[src/rtl/elevator_scan_controller.sv]
// Multi-floor SCAN elevator controller: latches floor calls, serves them in
// the current direction until none remain ahead, then reverses.
module elevator_scan_controller #(
  parameter int unsigned NUM_FLOORS   = 8,
  parameter int unsigned FLOOR_W      = 4,
  parameter int unsigned TRAVEL_TICKS = 10,
  parameter int unsigned DOOR_TICKS   = 4
) (
  input  logic                  clk,
  input  logic                  rst,
  input  logic [NUM_FLOORS-1:0] req,
  output logic [NUM_FLOORS-1:0] pending,
  output logic [FLOOR_W-1:0]    current_floor,
  output logic                  dir_up,
  output logic                  moving,
  output logic                  door_open,
  output logic                  idle
);

  localparam int unsigned TW = (TRAVEL_TICKS > 1) ? $clog2(TRAVEL_TICKS) : 1;
  localparam int unsigned DW = (DOOR_TICKS > 1) ? $clog2(DOOR_TICKS) : 1;
  localparam logic [TW-1:0] T_LAST = TW'(TRAVEL_TICKS - 1);
  localparam logic [DW-1:0] D_LAST = DW'(DOOR_TICKS - 1);

  typedef enum logic [1:0] {S_IDLE, S_MOVE_UP, S_MOVE_DOWN, S_DOOR} state_t;

  state_t                  state_q, state_d;
  logic [FLOOR_W-1:0]      floor_q, floor_d, nf;
  logic                    dir_q, dir_d;
  logic [NUM_FLOORS-1:0]   pend_q, clr, pr, cur_oh, nf_oh;
  logic [TW-1:0]           tcnt_q, tcnt_d;
  logic [DW-1:0]           dcnt_q, dcnt_d;
  logic                    here, above, below, nf_above, nf_below;
  logic                    pick_up, pick_dn;

  // Floors strictly above f. Shift/mask form avoids indexing pending with a
  // floor index that may be wider than the vector needs.
  function automatic logic [NUM_FLOORS-1:0] mask_above(input logic [FLOOR_W-1:0] f);
    logic [NUM_FLOORS-1:0] m;
    m = '0;
    for (int unsigned i = 0; i < NUM_FLOORS; i++) m[i] = (FLOOR_W'(i) > f);
    return m;
  endfunction

  function automatic logic [NUM_FLOORS-1:0] mask_below(input logic [FLOOR_W-1:0] f);
    logic [NUM_FLOORS-1:0] m;
    m = '0;
    for (int unsigned i = 0; i < NUM_FLOORS; i++) m[i] = (FLOOR_W'(i) < f);
    return m;
  endfunction

  function automatic logic [NUM_FLOORS-1:0] onehot(input logic [FLOOR_W-1:0] f);
    return NUM_FLOORS'(1) << f;
  endfunction

  // Next-state, counters, direction and call-clear decode.
  always_comb begin
    state_d = state_q;
    floor_d = floor_q;
    dir_d   = dir_q;
    tcnt_d  = tcnt_q;
    dcnt_d  = dcnt_q;
    clr     = '0;

    pr       = pend_q | req;
    cur_oh   = onehot(floor_q);
    here     = |(pend_q & cur_oh);
    above    = |(pend_q & mask_above(floor_q));
    below    = |(pend_q & mask_below(floor_q));
    nf       = (state_q == S_MOVE_DOWN) ? floor_q - FLOOR_W'(1) : floor_q + FLOOR_W'(1);
    nf_oh    = onehot(nf);
    nf_above = |(pend_q & mask_above(nf));
    nf_below = |(pend_q & mask_below(nf));
    // Keep the current preference when it has work, otherwise take the other side.
    pick_up  = above && (dir_q || !below);
    pick_dn  = below && (!dir_q || !above);

    case (state_q)
      S_IDLE: begin
        if (here) begin
          state_d = S_DOOR;
          dcnt_d  = '0;
          clr     = cur_oh;
        end else if (pick_up) begin
          state_d = S_MOVE_UP;
          dir_d   = 1'b1;
          tcnt_d  = '0;
        end else if (pick_dn) begin
          state_d = S_MOVE_DOWN;
          dir_d   = 1'b0;
          tcnt_d  = '0;
        end
      end
      S_MOVE_UP, S_MOVE_DOWN: begin
        if (tcnt_q == T_LAST) begin
          floor_d = nf;
          tcnt_d  = '0;
          if (|(pr & nf_oh)) begin
            state_d = S_DOOR;
            dcnt_d  = '0;
            clr     = nf_oh;
          end else if (state_q == S_MOVE_UP ? nf_above : nf_below) begin
            state_d = state_q;
          end else if (state_q == S_MOVE_UP ? nf_below : nf_above) begin
            state_d = (state_q == S_MOVE_UP) ? S_MOVE_DOWN : S_MOVE_UP;
            dir_d   = (state_q != S_MOVE_UP);
          end else begin
            state_d = S_IDLE;
          end
        end else begin
          tcnt_d = tcnt_q + TW'(1);
        end
      end
      S_DOOR: begin
        clr = cur_oh;
        if (|(req & cur_oh)) begin
          dcnt_d = '0;
        end else if (dcnt_q == D_LAST) begin
          if (pick_up) begin
            state_d = S_MOVE_UP;
            dir_d   = 1'b1;
            tcnt_d  = '0;
          end else if (pick_dn) begin
            state_d = S_MOVE_DOWN;
            dir_d   = 1'b0;
            tcnt_d  = '0;
          end else begin
            state_d = S_IDLE;
          end
        end else begin
          dcnt_d = dcnt_q + DW'(1);
        end
      end
      default: state_d = S_IDLE;
    endcase
  end

  // State, position, direction, counters and pending-call register.
  always_ff @(posedge clk or posedge rst) begin
    if (rst) begin
      state_q <= S_IDLE;
      floor_q <= '0;
      dir_q   <= 1'b1;
      pend_q  <= '0;
      tcnt_q  <= '0;
      dcnt_q  <= '0;
    end else begin
      state_q <= state_d;
      floor_q <= floor_d;
      dir_q   <= dir_d;
      pend_q  <= (pend_q | req) & ~clr;
      tcnt_q  <= tcnt_d;
      dcnt_q  <= dcnt_d;
    end
  end

  assign pending       = pend_q;
  assign current_floor = floor_q;
  assign dir_up        = dir_q;
  assign moving        = (state_q == S_MOVE_UP) || (state_q == S_MOVE_DOWN);
  assign door_open     = (state_q == S_DOOR);
  assign idle          = (state_q == S_IDLE);

endmodule

[config.mk]
export PLATFORM = asap7
export DESIGN_NAME = elevator_scan_controller
export DESIGN_NICKNAME = d
export VERILOG_FILES = /design/src/rtl/elevator_scan_controller.sv
export SDC_FILE = /design/constraint.sdc
export NUM_CORES = 1
export LEC_CHECK = 0
export ABC_CLOCK_PERIOD_IN_PS = 430
export BUFFER_PORTS_ARGS = -buffer_cell BUFx2_ASAP7_75t_R
export CORE_ASPECT_RATIO = 0.5
export CORE_MARGIN = 1
export CORE_UTILIZATION = 50
export CORNER = TC
export CTS_CLUSTER_DIAMETER = 50
export DETAILED_ROUTE_END_ITERATION = 7
export GPL_TIMING_DRIVEN = 0
export PLACE_DENSITY = 0.8
export SYNTH_ARGS = -nofsm -noshare
export SYNTH_HDL_FRONTEND = slang
export SYNTH_SLANG_ARGS = --single-unit
[constraint.sdc]
# times in ps, capacitances in fF
create_clock -name clk -period 430 [get_ports clk]
set_clock_uncertainty 5 [all_clocks]
set_input_delay 43 -clock clk [delete_from_list [all_inputs] [get_ports clk]]
set_output_delay 43 -clock clk [all_outputs]
set_load 1 [all_outputs]
==> flow_summary.yaml, run 1 <==
logic_synthesis:
  synth-seq-cells: 21
  synth_top_area_frac: 0.219
  avgSynthCellArea_um2: 0.122
  synth_cell_types: 40
  netlist_top_cells_count: "25 x INVx1, 22 x NAND2x1, 21 x AO21x1, 21 x DFFASRHQNx1"
  postSynth.asyncResetShare: 1.00
  synth_flop_cell: "DFFASRHQNx1"
  syn_inst: 298
  netlist_area_um2: 36.3
  synth-seq-area-share: 0.219
  synth_warnings: 1
  synth_most_common_cell: "INVx1"
  synth_top_area_cell: "DFFASRHQNx1"
  synth_area_leaders: "DFFASRHQNx1 22%, OA21x2 5.3%, NAND2x1 5.3%"
timing:
  finalHoldViolations: 0
  report.final.slew_viol_count: 0
  postLayoutSetupSlackWorst_ps: 8.25
  fin_crit_ps: 422
  fin_crit_sh: 0.981
  hold_ws_ps: 10.2
  rsz0062_at_grt: "false"
  tightest_slew_ps: 199
  slew-limit-headroom: 0.377
  finalSetupViolCount: 0
  tns_ps: 0
  fmax_ghz: 2.37
route:
  viasPerCell: 8.59
  drtIter0Drc: 69
  wl_per_cell_um: 2.48
  vias: 3385
  drc: 0
  ant_nets: 0
  wirelength_um: 979
  dr.pass1.iters: 4
grt:
  grt-busiest-layer: "M2"
  grt-ovfl-total: 0
  grt_pass1_wl_mm: 1.52
  use_m4: 0.0375
  grt_pass1_vias: 2932
  m2_usage: 0.255
  use_m3: 0.202
  grt_start_max_net_pins: 22
  grt_usage: 0.105
clock_tree:
  cts.clk_slew.worst_paths_ps: 25
  root_buffer: "BUFx4"
  cts_sinks: 21
  clockBufferDepth: 2
  clk_latency_ps: 54
  htree_levels: 1
  tritoncts.num_buffers: 3
  hold_buffers: 0
  cts_tree: "built"
floorplan:
  ios: 26
  die-width_um: 14.1
  fp.coreArea_um2: 71.2
  start_util: 0.510
  die_area_um2: 113
  die_height_um: 8.03
  num_rows: 22
layout:
  fin_nets: 361
  syn2layout_area_growth_pct: 13.3
  instances_no_fill: 394
  diodes: 0
  fin_area_um2: 41.2
  drive_above_1_share: 0.374
job:
  max_cap_viol_count: 0
setup_path:
  worstPathCellList: "BUFx3 > INVx3 > AOI211x1 > NOR2x1 > AOI22x1 > OR4x1 > BUFx2 > NAND2x2 > AO221x1 > OA222x2"
  critPathKind: "flop to flop"
  crit_buf_inv: 3
  max_stage_delay_ps: 61
  cp_top_family: "compound AO/OA/AOI/OAI gates"
  worstPathRequired_ps: 463
  worstPathArrival_ps: 455
  end_kind: "flop"
  cp_slowest_cell: "DFFASRHQNx1"
  startpoint_type: "flop"
  path_max_fanout: 10
pwr:
  vdd_drop_max_mv: 1.27
  p_leak_nw: 44.6
  power.density_nw_per_um2: 2270
place:
  place_ws_ps: 6.64
  hpwlAfterDp_um: 758
  port_buffers: 25
  gp_congestion: 0.646
  placed_cells: 387
  dpl-instance-area_um2: 40.3
outcome:
  status: "finished, final reports clean"
hold_path:
  hold_class: "input port to flop"
==> stage by stage <==
stage                     utilization  total power, mW
after floorplan                     -           0.0504
after detailed placement        0.566           0.0529
after CTS                       0.573           0.0934
after global placement          0.566           0.0528
after global routing            0.578           0.0958
final                           0.578           0.0936
==> cells by family (layout without fill, tap and decap cells) <==
group | Yosys count | count (layout) | share of synthesized area
AND/OR/NAND/NOR | 114 | 114 | 0.290
AO/OA/AOI/OAI | 108 | 108 | 0.376
buffers and inverters | 48 | 80 | 0.0883
flip-flops | 21 | 21 | 0.219
XOR/XNOR | 4 | 4 | 0.0177
adder cells (fa/ha/maj) | 2 | 2 | 0.00723
other | 1 | 21 | 0.00120
==> power breakdown <==
part	switching (mW)	total [mW]	internal [mW]
registers	0.000000000000000130	0.0463	0.0463
clock network	0.0197	0.0421	0.0224
logic	0.00377	0.00526	0.00145
==> sequential cells by signal, summed over array words and instances (netlist names) <==
name and flops:
current_floor 4, dcnt_q 2, dir_up 1, pending 8, state_q 2, tcnt_q 4
==> final cells by class <==
cell class	count	area, µm²
plain buffers	20	1.91
clock buffers	4	0.510
fillers	377	30.0
inverters	28	1.30
multi-input cells	228	25.2
flip-flops and latches	21	7.96
well taps	44	1.28
tie cells	21	0.919
repair buffers	28	2.08
==> final timing paths <==
kind                            cells after the start        from         end  slack (ps)
worst max-delay path                               10  state_q[1]  pending[6]           8
worst min-delay path                                2      req[6]  pending[6]          10
worst max register to register                     10  state_q[1]  pending[6]           8
worst min register to register                      1   tcnt_q[3]   tcnt_q[3]          54
max in group asynchronous                           2         rst      dir_up         313
min in group asynchronous                           2         rst   tcnt_q[1]          30
==> layer usage <==
layer | vias up | routed length (µm)
M7 | - | 0
M6 | 0 | 0
M5 | 0 | 26
M4 | 40 | 157
M3 | 338 | 460
M2 | 1806 | 335
M1 | 1201 | -
==> worst register-to-register path: stages, from the launching register on <==
cell and delay [ps]:
DFFASRHQNx1 61, BUFx3 30, INVx3 21, AOI211x1 42, NOR2x1 52, AOI22x1 26, OR4x1 41, BUFx2 33
NAND2x2 28, AO221x1 32, OA222x2 35
==> cells in the final DEF (no fill, tap or decap), types with 5 or more instances in the layout <==
cell,instances
DFFASRHQNx1,21
AO32x1,7
NAND2x1,21
OR3x1,14
AND2x2,15
NOR2x1,11
TIEHIx1,21
BUFx3,6
OA21x2,19
OAI21x1,10
OR2x2,7
OR4x1,9
OA211x2,12
AND4x1,9
AO21x1,20
AND3x1,19
INVx1,25
AOI211x1,5
AO221x1,7
BUFx2,38
==> repair_timing <==
item | 4_1_cts | 5_1_grt
endpoints found under the setup margin | 0 | 3
resized for setup | 0 | 3
setup buffers | 0 | 3
Power figures use the tool's default switching activity.
==> inputs of run 2 (changes only) <==
- PLACE_DENSITY: 0.8 -> 0.71
==> flow_summary.yaml, run 2 (synthesis gave the netlist of run 1 again) <==
outcome:
  status: "finished, final reports clean"
timing:
  fmax_ghz: 2.36
  report.final.slew_viol_count: 0
  tns_ps: 0
  finalHoldViolations: 0
  rsz0062_at_grt: "false"
  hold_ws_ps: 9.48
  fin_crit_sh: 0.983
  fin_crit_ps: 423
  slew-limit-headroom: 0.386
  finalSetupViolCount: 0
  tightest_slew_ps: 197
place:
  gp_congestion: 0.628
  hpwlAfterDp_um: 776
  dpl-instance-area_um2: 40.3
  port_buffers: 25
setup_path:
  ff2ff_path_depth: 10
  startpoint_type: "flop"
  r2r_setup_slack_ps: 7
  cp_slowest_cell: "DFFASRHQNx1"
  path_max_fanout: 10
  critPathKind: "flop to flop"
  worstPathRequired_ps: 463
  worstPathCellList: "BUFx3 > INVx3 > AOI211x1 > OR3x2 > AND3x1 > OR4x1 > BUFx2 > NAND2x2 > AO221x1 > OA222x2"
  cp.depth: 10
  r2r_end: "pending[6]"
  cp_top_family: "simple AND/OR/NAND/NOR gates"
  max_stage_delay_ps: 60
  startpoint: "state_q[1]"
  rr_startpoint: "state_q[1]"
  worstPathArrival_ps: 456
  crit_end: "pending[6]"
  crit_buf_inv: 3
  end_kind: "flop"
route:
  dr.pass1.iters: 3
  drtIter0Drc: 84
  drc: 0
  viasPerCell: 8.52
  vias: 3364
  wl_per_cell_um: 2.53
  ant_nets: 0
  wirelength_um: 998
pwr:
  p_leak_nw: 44.9
  power.density_nw_per_um2: 2260
  vdd_drop_max_mv: 1.60
layout:
  diodes: 0
  syn2layout_area_growth_pct: 13.7
  drive_above_1_share: 0.379
  largest_register_ffs: 8
  multi_input_area_um2: 25.3
  layout_common_cells: "38 x BUFx2, 25 x INVx1, 21 x NAND2x1, 21 x DFFASRHQNx1, 21 x TIEHIx1"
  fin_nets: 362
  final_common_cell: "BUFx2"
  fillers: 411
  regArea_um2: 7.96
  fin_area_um2: 41.3
clock_tree:
  cts.clk_slew.worst_paths_ps: 25
  hold_buffers: 0
  clk_latency_ps: 54
  cts_sinks: 21
  clockBufferDepth: 2
  tritoncts.num_buffers: 3
  htree_levels: 1
  cts_tree: "built"
  root_buffer: "BUFx4"
floorplan:
  ios: 26
  num_rows: 22
  die-width_um: 14.1
  fp.coreArea_um2: 71.2
  die_height_um: 8.03
  die_area_um2: 113
  start_util: 0.510
grt:
  grt_pass1_vias: 2901
  grt-ovfl-total: 0
  grt_start_max_net_pins: 22
  grt_pass1_wl_mm: 1.53
  grt_usage: 0.107
hold_path:
  hold_class: "input port to flop"
job:
  max_cap_viol_count: 0
==> run 2: changes by cell type in the layout (fill, tap and decap cells not counted), sizes merged <==
cell	before	now
BUF	52	53
==> run 2: cell type report <==
cell class                      instances  share of cell area
Multi-Input combinational cell        228               0.611
Sequential cell                        21               0.193
Timing Repair Buffer                   29              0.0526
Buffer                                 20              0.0462
Inverter                               28              0.0314
Tap cell                               44              0.0311
Tie cell                               21              0.0222
Clock buffer                            4              0.0124
==> run 2: worst min-delay path by stage <==
stage,startpoint,end,slack [ps],depth (start not counted)
6_report,req[6],pending[6],9,2
3_3_place_gp,tcnt_q[3],tcnt_q[3],55,1
4_1_cts,req[6],pending[6],9,2
2_1_floorplan,req[0],pending[0],52,1
5_1_grt,req[6],pending[6],8,2
3_5_place_dp,tcnt_q[3],tcnt_q[3],55,1
==> run 2: what timing repair did <==
item | 4_1_cts | 5_1_grt
setup endpoints to repair | 1 | 2
cloned | 0 | 0
resized for setup | 0 | 4
setup buffers | 1 | 3
pin swaps | 0 | 1
==> run 2: per-layer routing <==
| metal | wire, µm | up-vias | GRT usage |
|---|---|---|---|
| M1 | - | 1203 | - |
| M2 | 355 | 1801 | 0.267 |
| M3 | 463 | 325 | 0.203 |
| M4 | 165 | 35 | 0.0389 |
| M5 | 14 | 0 | 0.0119 |
| M6 | 0 | 0 | 0 |
| M7 | 0 | - | 0 |
==> run 2: where the power goes <==
part                  switching, mW  internal (mW)
Clock                        0.0193         0.0224
Combinational               0.00372        0.00144
Sequential     0.000000000000000128         0.0463
==> run 2: metrics by stage <==
stage / power, mW / setup slack (ps) / utilization / std cells
after global placement: 0.0527 / 4.96 / 0.566 / 387
final: 0.0932 / 7.14 / 0.580 / 395
after global routing: 0.0961 / 0.0540 / 0.580 / 395
after detailed placement: 0.0528 / 5.41 / 0.566 / 387
after floorplan: 0.0504 / 39.0 / - / 318
after CTS: 0.0939 / 1.27 / 0.574 / 392
